==> config.mk <==
export PLATFORM = asap7
export DESIGN_NAME = tjrpu_wb_regs
export DESIGN_NICKNAME = d
export VERILOG_FILES = /design/src/rtl/tjrpu_pkg.sv /design/src/rtl/tjrpu_cmd_fifo.sv /design/src/rtl/tjrpu_wb_regs.sv
export SDC_FILE = /design/constraint.sdc
export NUM_CORES = 1
export LEC_CHECK = 0
export BUFFER_PORTS_ARGS = -buffer_cell BUFx2_ASAP7_75t_R
export CAP_MARGIN = 5
export CORE_MARGIN = 1
export CORE_UTILIZATION = 45
export CORNER = BC
export CTS_CLUSTER_DIAMETER = 30
export DETAILED_ROUTE_END_ITERATION = 12
export GPL_TIMING_DRIVEN = 0
export MAX_ROUTING_LAYER = M5
export PLACE_DENSITY = 0.7
export SYNTH_ARGS = -nofsm -noshare
export SYNTH_HDL_FRONTEND = slang
export SYNTH_SLANG_ARGS = --single-unit
==> constraint.sdc <==
# times in ps, capacitances in fF
create_clock -name wb_clk_i -period 360 [get_ports wb_clk_i]
set_input_delay 72 -clock wb_clk_i [delete_from_list [all_inputs] [get_ports wb_clk_i]]
set_output_delay 72 -clock wb_clk_i [all_outputs]
set_load 0.5 [all_outputs]
==> src/rtl/tjrpu_pkg.sv <==
// Shared constants for the tjrpu Wishbone register front end:
// register offsets, CTRL/STATUS bit positions and the STATUS packing helper.
package tjrpu_pkg;

    localparam logic [31:0] DEFAULT_BASE_ADDR = 32'h3000_0000;

    typedef enum logic [1:0] {
        REG_CTRL   = 2'd0,
        REG_STATUS = 2'd1,
        REG_CMD    = 2'd2,
        REG_RESULT = 2'd3
    } reg_off_e;

    localparam int CTRL_EN_BIT     = 0;
    localparam int CTRL_IRQ_EN_BIT = 1;
    localparam int CTRL_FLUSH_BIT  = 2;

    localparam int ST_FULL_BIT  = 0;
    localparam int ST_EMPTY_BIT = 1;
    localparam int ST_HELD_BIT  = 2;
    localparam int ST_OVF_BIT   = 3;
    localparam int ST_CNT_LSB   = 4;

    function automatic logic [31:0] pack_status(
        input logic       full,
        input logic       empty,
        input logic       held,
        input logic       ovf,
        input logic [3:0] cnt
    );
        logic [31:0] st;
        st                           = 32'h0000_0000;
        st[ST_FULL_BIT]              = full;
        st[ST_EMPTY_BIT]             = empty;
        st[ST_HELD_BIT]              = held;
        st[ST_OVF_BIT]               = ovf;
        st[ST_CNT_LSB+3:ST_CNT_LSB]  = cnt;
        return st;
    endfunction

endpackage

==> src/rtl/tjrpu_cmd_fifo.sv <==
// Synchronous command FIFO; flush has priority over push and pop on the same edge.
module tjrpu_cmd_fifo #(
    parameter int DEPTH = 4,
    parameter int CW    = $clog2(DEPTH) + 1
) (
    input  logic          clk,
    input  logic          rst_n,
    input  logic          push,
    input  logic [31:0]   push_data,
    input  logic          pop,
    input  logic          flush,
    output logic          full,
    output logic          empty,
    output logic [CW-1:0] count,
    output logic [31:0]   head
);
    localparam int            AW       = $clog2(DEPTH);
    localparam logic [AW-1:0] PTR_ONE  = AW'(1);
    localparam logic [CW-1:0] CNT_ONE  = CW'(1);
    localparam logic [CW-1:0] CNT_FULL = CW'(DEPTH);

    logic [31:0]   mem_r [DEPTH];
    logic [AW-1:0] wr_ptr_r;
    logic [AW-1:0] rd_ptr_r;
    logic [CW-1:0] count_r;
    logic          push_ok_s;
    logic          pop_ok_s;

    // Full/empty qualification uses the count before this edge.
    always_comb begin
        push_ok_s = push & (count_r != CNT_FULL);
        pop_ok_s  = pop & (count_r != {CW{1'b0}});
    end

    // Pointer and occupancy tracking.
    always_ff @(posedge clk or negedge rst_n) begin
        if (!rst_n) begin
            wr_ptr_r <= {AW{1'b0}};
            rd_ptr_r <= {AW{1'b0}};
            count_r  <= {CW{1'b0}};
        end else if (flush) begin
            wr_ptr_r <= {AW{1'b0}};
            rd_ptr_r <= {AW{1'b0}};
            count_r  <= {CW{1'b0}};
        end else begin
            if (push_ok_s) begin
                wr_ptr_r <= wr_ptr_r + PTR_ONE;
            end
            if (pop_ok_s) begin
                rd_ptr_r <= rd_ptr_r + PTR_ONE;
            end
            case ({push_ok_s, pop_ok_s})
                2'b10:   count_r <= count_r + CNT_ONE;
                2'b01:   count_r <= count_r - CNT_ONE;
                default: count_r <= count_r;
            endcase
        end
    end

    // Storage array.
    always_ff @(posedge clk or negedge rst_n) begin
        if (!rst_n) begin
            for (int i = 0; i < DEPTH; i++) begin
                mem_r[i] <= 32'h0000_0000;
            end
        end else if (push_ok_s && !flush) begin
            mem_r[wr_ptr_r] <= push_data;
        end
    end

    assign full  = (count_r == CNT_FULL);
    assign empty = (count_r == {CW{1'b0}});
    assign count = count_r;
    assign head  = mem_r[rd_ptr_r];

endmodule

==> src/rtl/tjrpu_wb_regs.sv <==
// Wishbone slave register block for tjrpu: CTRL/STATUS/CMD/RESULT, command FIFO
// feeding the core, one-word result slot, core enable and level interrupt.
module tjrpu_wb_regs
    import tjrpu_pkg::*;
#(
    parameter logic [31:0] BASE_ADDR  = DEFAULT_BASE_ADDR,
    parameter int          FIFO_DEPTH = 4
) (
    input  logic        wb_clk_i,
    input  logic        wb_rst_ni,
    input  logic        wbs_stb_i,
    input  logic        wbs_cyc_i,
    input  logic        wbs_we_i,
    input  logic [3:0]  wbs_sel_i,
    input  logic [31:0] wbs_adr_i,
    input  logic [31:0] wbs_dat_i,
    output logic        wbs_ack_o,
    output logic [31:0] wbs_dat_o,
    output logic        cmd_valid_o,
    output logic [31:0] cmd_data_o,
    input  logic        cmd_ready_i,
    input  logic        res_valid_i,
    input  logic [31:0] res_data_i,
    output logic        res_ready_o,
    output logic        core_en_o,
    output logic        irq_o
);
    localparam int CW = $clog2(FIFO_DEPTH) + 1;

    logic          ack_r;
    logic [31:0]   dat_r;
    logic          enable_r;
    logic          irq_en_r;
    logic          overflow_r;
    logic          res_held_r;
    logic [31:0]   res_r;
    logic          irq_r;

    reg_off_e      reg_s;
    logic          hit_s;
    logic          xfer_s;
    logic          wr_s;
    logic          rd_s;
    logic          ctrl_wr_s;
    logic          push_s;
    logic          pop_s;
    logic          flush_s;
    logic          ovf_set_s;
    logic          ovf_clr_s;
    logic          res_clear_s;
    logic          capture_s;
    logic [31:0]   rdata_s;
    logic [31:0]   count_ext_s;
    logic          full_s;
    logic          empty_s;
    logic [CW-1:0] count_s;
    logic [31:0]   head_s;
    logic          unused_s;

    // A transaction commits only on the cycle ack is low, so each access acts once.
    always_comb begin
        hit_s       = wbs_stb_i & wbs_cyc_i & (wbs_adr_i[31:4] == BASE_ADDR[31:4]);
        xfer_s      = hit_s & ~ack_r;
        wr_s        = xfer_s & wbs_we_i;
        rd_s        = xfer_s & ~wbs_we_i;
        reg_s       = reg_off_e'(wbs_adr_i[3:2]);
        ctrl_wr_s   = wr_s & (reg_s == REG_CTRL) & wbs_sel_i[0];
        flush_s     = ctrl_wr_s & wbs_dat_i[CTRL_FLUSH_BIT];
        push_s      = wr_s & (reg_s == REG_CMD) & (wbs_sel_i == 4'hF);
        ovf_set_s   = push_s & full_s;
        ovf_clr_s   = wr_s & (reg_s == REG_STATUS) & wbs_sel_i[0] & wbs_dat_i[ST_OVF_BIT];
        res_clear_s = rd_s & (reg_s == REG_RESULT) & res_held_r;
        capture_s   = res_valid_i & ~res_held_r;
        pop_s       = ~empty_s & cmd_ready_i;
        count_ext_s = 32'(count_s);
    end

    // Read-data mux from pre-edge state.
    always_comb begin
        rdata_s = 32'h0000_0000;
        case (reg_s)
            REG_CTRL:   rdata_s = {30'd0, irq_en_r, enable_r};
            REG_STATUS: rdata_s = pack_status(full_s, empty_s, res_held_r, overflow_r,
                                              count_ext_s[3:0]);
            REG_CMD:    rdata_s = 32'h0000_0000;
            REG_RESULT: rdata_s = res_held_r ? res_r : 32'h0000_0000;
            default:    rdata_s = 32'h0000_0000;
        endcase
    end

    // Bus response, control bits, overflow flag, result slot and interrupt.
    always_ff @(posedge wb_clk_i or negedge wb_rst_ni) begin
        if (!wb_rst_ni) begin
            ack_r      <= 1'b0;
            dat_r      <= 32'h0000_0000;
            enable_r   <= 1'b0;
            irq_en_r   <= 1'b0;
            overflow_r <= 1'b0;
            res_held_r <= 1'b0;
            res_r      <= 32'h0000_0000;
            irq_r      <= 1'b0;
        end else begin
            ack_r <= xfer_s;
            dat_r <= rd_s ? rdata_s : 32'h0000_0000;
            if (ctrl_wr_s) begin
                enable_r <= wbs_dat_i[CTRL_EN_BIT];
                irq_en_r <= wbs_dat_i[CTRL_IRQ_EN_BIT];
            end
            if (ovf_set_s) begin
                overflow_r <= 1'b1;
            end else if (ovf_clr_s) begin
                overflow_r <= 1'b0;
            end
            if (capture_s) begin
                res_r      <= res_data_i;
                res_held_r <= 1'b1;
            end else if (res_clear_s) begin
                res_held_r <= 1'b0;
            end
            irq_r <= irq_en_r & (res_held_r | overflow_r);
        end
    end

    tjrpu_cmd_fifo #(
        .DEPTH (FIFO_DEPTH),
        .CW    (CW)
    ) u_cmd_fifo (
        .clk       (wb_clk_i),
        .rst_n     (wb_rst_ni),
        .push      (push_s),
        .push_data (wbs_dat_i),
        .pop       (pop_s),
        .flush     (flush_s),
        .full      (full_s),
        .empty     (empty_s),
        .count     (count_s),
        .head      (head_s)
    );

    assign unused_s    = ^{wbs_adr_i[1:0], count_ext_s[31:4]};
    assign wbs_ack_o   = ack_r;
    assign wbs_dat_o   = dat_r;
    assign cmd_valid_o = ~empty_s;
    assign cmd_data_o  = head_s;
    assign res_ready_o = ~res_held_r;
    assign core_en_o   = enable_r;
    assign irq_o       = irq_r;

endmodule

==> results of run 1 <==
==> worst max-delay path, stage by stage, from the launching register on <==
cell                     delay [ps]
DFFASRHQNx1_ASAP7_75t_R          47
BUFx2_ASAP7_75t_R                25
BUFx2_ASAP7_75t_R                36
NOR2x1_ASAP7_75t_R               15
AO21x1_ASAP7_75t_R               18
AO21x1_ASAP7_75t_R               18
BUFx2_ASAP7_75t_R                15
==> stage by stage <==
step	hold WS, ps	std cells	utilization	power, W
5_1_grt	5.25	1554	0.563	0.00265
4_1_cts	7.73	1554	0.563	0.00258
6_report	8.03	1554	0.563	0.00257
3_5_place_dp	41.3	1509	0.540	0.00175
2_1_floorplan	40.6	1203	-	0.00149
3_3_place_gp	41.0	1506	0.537	0.00175
==> cells in the mapped netlist (all sizes together) <==
library cell,instances,area (um2)
AND4,9,0.919
OA21,104,10.6
OAI21,2,0.233
AO21,135,11.8
NOR2,129,11.3
OR5,5,0.583
OR4,6,0.612
NAND2,141,12.3
AO22,2,0.262
NOR3,1,0.160
OR3,10,0.875
AOI211,1,0.175
INV,118,5.16
NAND3,1,0.160
OA211,36,4.20
AO32,3,0.350
BUF,64,7.03
OA22,1,0.146
XNOR2,3,0.481
AND2,6,0.525
AOI21,2,0.233
TIEHI,1,0.0437
AND3,6,0.525
OR2,6,0.525
AO221,1,0.146
DFFASRHQN,205,77.7
AOI22,1,0.146
==> kinds of logic (layout without fill, tap and decap cells) <==
family | count (synthesis) | after routing | share of synthesized area
AOI/OAI and AO/OA | 288 | 288 | 0.192
xor gates and xnor gates | 3 | 3 | 0.00327
buffers and inverters | 182 | 401 | 0.0828
DFF | 205 | 205 | 0.528
other | 1 | 205 | 0.000297
and+or+nand+nor | 320 | 320 | 0.194
==> path summary, 6_finish.rpt <==
path	from	to
hold reg to reg	res_r[12]$_DFFE_PN0P_	wbs_dat_o[12]$_DFF_PN0_
hold / removal	wb_rst_ni	res_r[19]$_DFFE_PN0P_
setup / recovery	u_cmd_fifo.rd_ptr_r[0]$_DFFE_PN0P_	cmd_data_o[6]
setup reg to reg	u_cmd_fifo.count[0]$_DFFE_PN0P_	u_cmd_fifo.mem_r[77]$_DFFE_PN0P_
max in group asynchronous	wb_rst_ni	u_cmd_fifo.mem_r[93]$_DFFE_PN0P_
min in group wb_clk_i	res_data_i[15]	res_r[15]$_DFFE_PN0P_
==> metal layers <==
layer	track usage	share of wire
M3	0.198	0.48
M2	0.230	0.36
M4	0.0246	0.11
M7	-	0
M6	-	0
M5	0.0278	0.044
==> power breakdown <==
part / switching, W / leakage (nW) / internal [W]
clock network: 0.000316 / 6.47 / 0.000523
registers: 0.0000533 / 25.1 / 0.000786
logic: 0.000438 / 70.9 / 0.000454
==> area by class of cell <==
type | instances | area (um2)
Fill cell | 1725 | 141
Sequential cell | 205 | 77.7
Multi-Input combinational cell | 611 | 57.3
Timing Repair Buffer | 174 | 13.5
Tie cell | 205 | 8.97
Clock buffer | 43 | 7.25
Buffer | 64 | 7.03
Inverter | 118 | 5.16
Tap cell | 132 | 3.85
Clock inverter | 2 | 0.175
==> sequential cells by signal, indices dropped and copies added (netlist names) <==
register and count:
core_en_o 1, irq_en_r 1, irq_o 1, overflow_r 1, res_held_r 1, res_r 32
u_cmd_fifo.count 3, u_cmd_fifo.mem_r 128, u_cmd_fifo.rd_ptr_r 2, u_cmd_fifo.wr_ptr_r 2, wbs_ack_o 1, wbs_dat_o 32
==> impl_metrics.tcl, run 1 <==
set metrics [dict create \
    power_density_mw_per_mm2 14200 \
    final.setup_skew_ps 4.98 \
    dp_hpwl_mm 2.35 \
    synth_seq_cells 205 \
    drt.antenna.violating_nets 0 \
    critical_path_class "flip-flop to primary output" \
    finalWeightedCongestion 0.615 \
    rows 66 \
    ctsHoldBuffers 0 \
    timing.final.hold_violations 0 \
    max-vdd-ir-drop_mv 4.61 \
    detail_route.iter0.violations 261 \
    post_cts_resized 0 \
    finalWorstPathRequiredPeriod_ps 320 \
    number_of_buffers_between_clock_root_and_the_deepest_sink 3 \
    cap_violations 0 \
    critical_path.max_fanout 10 \
    synth.lib_cells_used.distinct 30 \
    cp-start-kind "flip-flop" \
    grt_overflow 0 \
    ctsHtreeMaxLevel 1 \
    core-area_um2 321 \
    syn_area_um2 147 \
    drt_drc_violations_left 0 \
    m3_wirelength_mm 1.59 \
    postCtsSetupBuffers 0 \
    hold_path.class "primary input to asynchronous set/reset pin" \
    drive_above_1_share 0.309 \
    largest_net_degree_at_the_start_of_global_routing 66 \
    ys_seq_area_frac 0.528 \
    die_x_um 20.1 \
    syn2layout_area_growth_pct 22.9 \
    finalWirelength_mm 3.30 \
    design.die.area_um2 404 \
    tritoncts.num_buffers 25 \
    fin_area_um2 181 \
    starting_density 0.458 \
    endpoint_kind "primary output" \
    synth.avg_cell_area_um2 0.147 \
    routedWlPerCell_um 2.12 \
    crit_arrival_ps 248 \
    finalSetupViolCount 0 \
    clock_tree_root_driver_cell "BUFx4_ASAP7_75t_R" \
    max_slew.worst_pin.slew_ps 155 \
    place_worst_setup_slack_ps 53.7 \
    post_route_worst_setup_slack_ps 40.0 \
    cell_leakage_power_nw 102 \
    clkSinkCount 205 \
    netlist_instances 999 \
    vias_after_detailed_routing 10200 \
    firstDrtPassIters 4 \
    antenna_cells_inserted 0 \
    finalSetupTns_ps 0 \
    drt-vias-per-instance 6.59 \
    clk_latency_ps 71 \
    worst_ep_required_time_ps 288 \
    rsz0062_at_grt "no" \
    period_share 0.889 \
    cts_tree "built" \
    rrSetupSlack_ps 96 \
    placedInstanceArea_um2 173 \
    cts.reportedPaths.clkPinSlew_ps 12 \
    grt_pass1_vias 9667 \
    fmax_mhz 3120 \
    relative_slew_margins 0.517 \
    portBuffers 171 \
    yosysWarningCount 1 \
    layout_commonest_cell "BUFx2_ASAP7_75t_R" \
    grt_first_pass_wirelength_mm 5.07 \
    wl_m2_mm 1.20 \
    die_y_um 20.1 \
    most-common-layout-cells "212 x BUFx2_ASAP7_75t_R, 205 x DFFASRHQNx1_ASAP7_75t_R, 205 x TIEHIx1_ASAP7_75t_R, 141 x NAND2x1_ASAP7_75t_R, 135 x AO21x1_ASAP7_75t_R" \
    m4_length_um 358 \
    grtUsageTotal 0.128 \
    finalNetCount 1511 \
    i_o_pin_count 176 \
    timing_max_transition_violations_final 0 \
    ff2ff_path_depth 8 \
    status "completed" \
]
Power figures use the tool's default switching activity.
==> run 2, diff against run 1 <==
==> constraint.sdc (replaced) <==
# times in ps, capacitances in fF
create_clock -name wb_clk_i -period 360 [get_ports wb_clk_i]
set_input_delay 54 -clock wb_clk_i [delete_from_list [all_inputs] [get_ports wb_clk_i]]
set_output_delay 54 -clock wb_clk_i [all_outputs]
set_load 0.5 [all_outputs]
==> run 2 against run 1 <==
Sequential cell count is the same. Final area grew 2.6%. Via count grew 2.6%. Clock skew is essentially flat. Worst hold slack lost 2.5 ps. Sequential share of layout area shrank 1.1 points. Global-route usage grew 0.20 points. Non-clock buffer count grew 65. Final cell count grew 4.2%. Register-to-register slack is essentially flat.
==> impl_metrics.tcl, run 2 (synthesis gave the netlist of run 1 again) <==
set metrics [dict create \
    hold_path.class "primary input to flip-flop" \
    fillCellCount 1701 \
    drt_drc_violations_left 0 \
    rsz0062_at_grt "no" \
    portBuffers 171 \
    timing_max_transition_violations_final 0 \
    largest_register "u_cmd_fifo.mem_r" \
    wl_m2_mm 1.20 \
    ctsHtreeMaxLevel 1 \
    i_o_pin_count 176 \
    timing.final.hold_violations 0 \
    dp_hpwl_mm 2.35 \
    final.setup_skew_ps 5.02 \
    crit_arrival_ps 248 \
    cp-start-kind "flip-flop" \
    die_y_um 20.1 \
    finalWorstPathRequiredPeriod_ps 302 \
    area_occupied_by_multi_input_gates_um2 57.3 \
    finalNetCount 1576 \
    final_core_util 0.578 \
    period_share 0.839 \
    finalSetupTns_ps 0 \
    starting_density 0.458 \
    grtUsageTotal 0.130 \
    critical_path.max_fanout 10 \
    drt-vias-per-instance 6.49 \
    p_int_w 0.00177 \
    seqPwrFrac 0.325 \
    relative_slew_margins 0.481 \
    number_of_buffers_between_clock_root_and_the_deepest_sink 3 \
    cts.reportedPaths.clkPinSlew_ps 12 \
    critical_path_class "flip-flop to primary output" \
    clock_tree_root_driver_cell "BUFx4_ASAP7_75t_R" \
    design.die.area_um2 404 \
    finalWirelength_mm 3.34 \
    grt_pass1_vias 9962 \
    grt_overflow 0 \
    postCtsSetupBuffers 0 \
    tritoncts.num_buffers 25 \
    firstDrtPassIters 4 \
    grt_first_pass_wirelength_mm 5.17 \
    ff2ff_path_depth 9 \
    drt.antenna.violating_nets 0 \
    largest_register_ff_count 128 \
    syn2layout_area_growth_pct 26.1 \
    core-area_um2 321 \
    layout_commonest_cell "BUFx2_ASAP7_75t_R" \
    share_of_total_power_consumed_by_net_switching 0.314 \
    fmax_mhz 3310 \
    clock_power_share 0.324 \
    status "completed" \
    finalWeightedCongestion 0.615 \
    power_density_mw_per_mm2 13900 \
    worst_ep_required_time_ps 306 \
    m4_length_um 365 \
    register_area_um2 77.7 \
    finalSetupViolCount 0 \
    clk_latency_ps 71 \
    die_x_um 20.1 \
    drive_above_1_share 0.339 \
    clkSinkCount 205 \
    net-switching-power_w 0.000811 \
    cts_tree "built" \
    max-vdd-ir-drop_mv 4.61 \
    cell_leakage_power_nw 105 \
    antenna_cells_inserted 0 \
    rows 66 \
    vias_after_detailed_routing 10500 \
    most-common-layout-cells "277 x BUFx2_ASAP7_75t_R, 205 x DFFASRHQNx1_ASAP7_75t_R, 205 x TIEHIx1_ASAP7_75t_R, 141 x NAND2x1_ASAP7_75t_R, 135 x AO21x1_ASAP7_75t_R" \
    largest_net_degree_at_the_start_of_global_routing 66 \
    holdPathStages 4 \
    m3_wirelength_mm 1.64 \
    routedWlPerCell_um 2.06 \
    cap_violations 0 \
    detail_route.iter0.violations 268 \
    max_slew.worst_pin.slew_ps 166 \
    combinationalPowerShare 0.351 \
    endpoint_kind "primary output" \
]
run 2: worst max-delay path: stages (launching register included):
cell and delay, ps:
DFFASRHQNx1_ASAP7_75t_R 47, BUFx2_ASAP7_75t_R 25, BUFx2_ASAP7_75t_R 35, NAND2x1_ASAP7_75t_R 8
OA211x2_ASAP7_75t_R 26, AO21x1_ASAP7_75t_R 18, BUFx2_ASAP7_75t_R 14
run 2: cell type report:
type	instances	share of cell area
inverters	118	0.0278
multi-input cells	611	0.309
clock inverters	2	0.000943
well taps	132	0.0207
repair buffers	239	0.0980
flip-flops and latches	205	0.419
clock buffers	43	0.0390
plain buffers	64	0.0379
tie cells	205	0.0483
run 2: worst paths after layout:
path	startpoint	to	slack, ps
min in group asynchronous	wb_rst_ni	res_r[19]$_DFFE_PN0P_	12
worst max register to register	u_cmd_fifo.count[0]$_DFFE_PN0P_	u_cmd_fifo.mem_r[11]$_DFFE_PN0P_	96
max in group asynchronous	wb_rst_ni	u_cmd_fifo.mem_r[118]$_DFFE_PN0P_	231
worst max-delay path	u_cmd_fifo.rd_ptr_r[0]$_DFFE_PN0P_	cmd_data_o[5]	58
worst min register to register	res_r[12]$_DFFE_PN0P_	wbs_dat_o[12]$_DFF_PN0_	39
worst min-delay path	res_data_i[16]	res_r[16]$_DFFE_PN0P_	6
run 2: repair_timing:
item,4_1_cts,5_1_grt
resized for setup,0,0
endpoints found under the hold margin,164,15
hold buffers,60,5
run 2: metrics by stage:
step | worst slack, ps | instances | area [um2] | hold WS (ps) | total power [W]
after floorplan | 102 | 1203 | 156 | 37.1 | 0.00149
after CTS | 56.2 | 1614 | 185 | 0.0942 | 0.00260
after global placement | 41.4 | 1506 | 172 | 41.0 | 0.00175
after global routing | 47.6 | 1619 | 186 | 0.570 | 0.00267
after detailed placement | 71.7 | 1509 | 173 | 41.3 | 0.00175
final | 57.9 | 1619 | 186 | 5.50 | 0.00259
run 2: power groups by stage:
stage / combinational, W / clock [W] / sequential (W)
after floorplan: 0.000636 / 0 / 0.000850
after global placement: 0.000885 / 0 / 0.000866
after detailed placement: 0.000895 / 0 / 0.000855
after CTS: 0.000911 / 0.000845 / 0.000840
after global routing: 0.000950 / 0.000873 / 0.000843
final: 0.000908 / 0.000838 / 0.000840
run 2: layer usage:
layer | part of all wire | vias to the layer above | GRT usage
M1 | - | 3965 | -
M2 | 0.36 | 5740 | 0.233
M3 | 0.49 | 683 | 0.205
M4 | 0.11 | 124 | 0.0229
M5 | 0.041 | 0 | 0.0252
M6 | 0 | 0 | -
M7 | 0 | - | -
==> run 3, diff against run 2 <==
ABC_AREA = 1   (was not set)
PLACE_DENSITY = 0.73   (was 0.7)
clock period = 255 ps   (was 360 ps; I/O delays follow)
==> run 3 against run 2 <==
The flow now finishes with violations (setup timing). Sequential power is 42% higher. First-iteration DRC count is 27% lower. Critical path depth is 1 higher. Combinational power is 65% higher. Largest cell class unchanged. Critical path type unchanged. Clock power is 25% higher. Largest power group unchanged. Critical endpoint is now cmd_data_o[2]. Register-to-register slack worse by 85 ps. Final cell count is 3.0% higher. Final area is 3.9% higher. Die area is 0.93% lower.
==> impl_metrics.tcl, run 3 <==
set metrics [dict create \
    largest_register "u_cmd_fifo.mem_r" \
    share_of_total_power_consumed_by_net_switching 0.330 \
    die_x_um 20.0 \
    fmax_mhz 3770 \
    clk_latency_ps 73 \
    cts.reportedPaths.clkPinSlew_ps 12 \
    ys.flop_type "DFFASRHQNx1_ASAP7_75t_R" \
    hold_path.class "primary input to asynchronous set/reset pin" \
    clock_power_share 0.281 \
    timing.final.hold_violations 0 \
    period_share 1.04 \
    drive_above_1_share 0.321 \
    netlist_instances 932 \
    grtUsageTotal 0.132 \
    rrSetupSlack_ps 11 \
    drt-vias-per-instance 6.42 \
    synth-compound-area-share 0.218 \
    largest_net_degree_at_the_start_of_global_routing 77 \
    tritoncts.num_buffers 25 \
    critical_path.max_fanout 10 \
    finalWeightedCongestion 0.622 \
    worst_ep_required_time_ps 217 \
    syn2layout_area_growth_pct 32.3 \
    cell_leakage_power_nw 110 \
    seqPwrFrac 0.318 \
    firstDrtPassIters 4 \
    reg2reg_to "u_cmd_fifo.mem_r[84]$_DFFE_PN0P_" \
    synth.avg_cell_area_um2 0.156 \
    most-common-layout-cells "339 x BUFx2_ASAP7_75t_R, 205 x DFFASRHQNx1_ASAP7_75t_R, 205 x TIEHIx1_ASAP7_75t_R, 179 x NAND2x1_ASAP7_75t_R, 166 x AO21x1_ASAP7_75t_R" \
    finalNetCount 1625 \
    p_int_w 0.00251 \
    power_density_mw_per_mm2 19400 \
    max-vdd-ir-drop_mv 6.97 \
    clkSinkCount 205 \
    dp_hpwl_mm 2.29 \
    rsz0062_at_grt "yes" \
    die_y_um 20.0 \
    final.setup_skew_ps 5.37 \
    synth-async-reset-ratio 1.00 \
    status "complete, but fails checks" \
    max_slew.worst_pin.slew_ps 149 \
    rows 66 \
    ys_seq_area_frac 0.533 \
    synth_seq_cells 205 \
    finalSetupViolCount 31 \
    largest_register_ff_count 128 \
    synth_top_area_share 0.533 \
    ctsHtreeMaxLevel 1 \
    timing_max_transition_violations_final 0 \
    cts_tree "built" \
    main_combinational_cell_family_by_area_after_synthesis "compound AO/OA/AOI/OAI gates" \
    layout_commonest_cell "BUFx2_ASAP7_75t_R" \
    routedWlPerCell_um 2.02 \
    starting_density 0.456 \
    i_o_pin_count 176 \
    grt_overflow 0 \
    synthDominantAreaCellType "DFFASRHQNx1_ASAP7_75t_R" \
    crit_arrival_ps 227 \
    timing.critical_path.slowest_cell_delay_ps 48 \
    final_core_util 0.604 \
    synth.lib_cells_used.distinct 27 \
    main_area_contributors_after_synthesis "DFFASRHQNx1_ASAP7_75t_R 53%, NAND2x1_ASAP7_75t_R 11%, OAI21x1_ASAP7_75t_R 11%" \
    detail_route.iter0.violations 195 \
    violations "setup timing" \
    fillCellCount 1587 \
    critical_path.reg2reg.startpoint "u_cmd_fifo.count[2]$_DFFE_PN0P_" \
    clock_tree_root_driver_cell "BUFx4_ASAP7_75t_R" \
    number_of_buffers_between_clock_root_and_the_deepest_sink 3 \
    critical_path.startpoint "u_cmd_fifo.rd_ptr_r[0]$_DFFE_PN0P_" \
    m3_wirelength_mm 1.72 \
    syn_area_um2 146 \
    synth_simple_gate_area_share 0.187 \
    grt_pass1_vias 10200 \
    finalWirelength_mm 3.37 \
    vias_after_detailed_routing 10700 \
    yosys-top-cells-count "205 x DFFASRHQNx1_ASAP7_75t_R, 179 x NAND2x1_ASAP7_75t_R, 166 x AO21x1_ASAP7_75t_R" \
    drt.antenna.violating_nets 0 \
    net-switching-power_w 0.00124 \
    antenna_cells_inserted 0 \
    crit_path_top_delay_cell "DFFASRHQNx1_ASAP7_75t_R" \
    design.die.area_um2 400 \
    finalSetupTns_ps -253 \
    post_route_worst_setup_slack_ps -10.5 \
    cap_violations 0 \
    portBuffers 170 \
    crit_path_cell_trace "INVx2 > BUFx6f > BUFx6f > AO21x1 > AO21x1 > NAND2x1 > BUFx3" \
    relative_slew_margins 0.533 \
    synth.most_common_cell "DFFASRHQNx1_ASAP7_75t_R" \
    endpoint_kind "primary output" \
    critical_path_class "flip-flop to primary output" \
    core-area_um2 319 \
    grt_first_pass_wirelength_mm 5.26 \
    drt_drc_violations_left 0 \
    cp-start-kind "flip-flop" \
    finalWorstPathRequiredPeriod_ps 266 \
    synth_adder_area_share 0 \
    ff2ff_path_depth 8 \
    combinationalPowerShare 0.402 \
    m4_length_um 392 \
    wl_m2_mm 1.14 \
    cp-endpoint "cmd_data_o[2]" \
    yosysWarningCount 1 \
    synth_xor_area_frac 0.00220 \
    final.hold.worst_slack_ps 1.77 \
]
==> run 3: power groups by stage <==
stage	Sequential [W]	Clock, W	Combinational [W]
2_1_floorplan	0.00120	0	0.000919
3_3_place_gp	0.00123	0	0.00125
3_5_place_dp	0.00121	0	0.00125
4_1_cts	0.00119	0.00106	0.00148
5_1_grt	0.00119	0.00110	0.00157
6_report	0.00119	0.00105	0.00150
==> run 3: final cells by class <==
cell class              instances  area (um2)  area share
plain buffers                  59        6.84      0.0355
clock buffers                  40        6.07      0.0315
clock inverters                 4       0.365     0.00189
inverters                      57        2.58      0.0134
multi-input cells             610        59.2       0.307
flip-flops and latches        205        77.7       0.403
well taps                     132        3.85      0.0200
tie cells                     205        8.97      0.0465
repair buffers                355        27.3       0.141
==> run 3: logic make-up (layout without fill, tap and decap cells) <==
| kind of cell | after synthesis | in the layout |
|---|---|---|
| AOI/OAI and AO/OA | 313 | 313 |
| xor gates and xnor gates | 2 | 2 |
| buffers and inverters | 116 | 515 |
| DFF | 205 | 205 |
| other | 1 | 205 |
| and+or+nand+nor | 295 | 295 |
==> run 3: timing repair <==
item | in CTS | in global routing
hold buffers | 167 | 3
resized for setup | 59 | 6
pin swaps | 1 | 0
hold endpoints to repair | 223 | 3
gates cloned | 0 | 2
endpoints found under the setup margin | 143 | 32
setup buffers | 10 | 1
==> run 3: how the worst min path moves through the flow <==
stage,to,slack [ps],depth (start not counted)
floorplan,core_en_o$_DFFE_PN0P_,21,0
global placement,u_cmd_fifo.mem_r[39]$_DFFE_PN0P_,37,1
detailed placement,u_cmd_fifo.mem_r[61]$_DFFE_PN0P_,37,1
CTS,res_r[3]$_DFFE_PN0P_,0.06,4
global route,res_r[3]$_DFFE_PN0P_,0.2,4
finish,u_cmd_fifo.mem_r[2]$_DFFE_PN0P_,2,3
==> run 3: through the flow <==
stage | setup WS (ps) | total power [W] | cells | instance area, um2
after floorplan | 22.2 | 0.00212 | 1136 | 155
after global routing | -18.4 | 0.00386 | 1667 | 193
after global placement | -46.7 | 0.00247 | 1438 | 171
after detailed placement | -1.57 | 0.00247 | 1440 | 172
after CTS | -9.78 | 0.00372 | 1661 | 192
final | -10.5 | 0.00375 | 1667 | 193
==> run 3: critical path: cells and delay by family, from the launching register on <==
kind	cells	cell delay [ps]
buf+inv	4	59
flops	1	48
compound gates	2	34
simple gates	1	11
==> run 3: routing by layer <==
metal / part of all wire / track usage / up-vias
M1: - / - / 3998
M7: 0 / - / -
M4: 0.12 / 0.0251 / 123
M2: 0.34 / 0.234 / 5871
M6: 0 / - / 0
M5: 0.034 / 0.0234 / 0
M3: 0.51 / 0.212 / 713
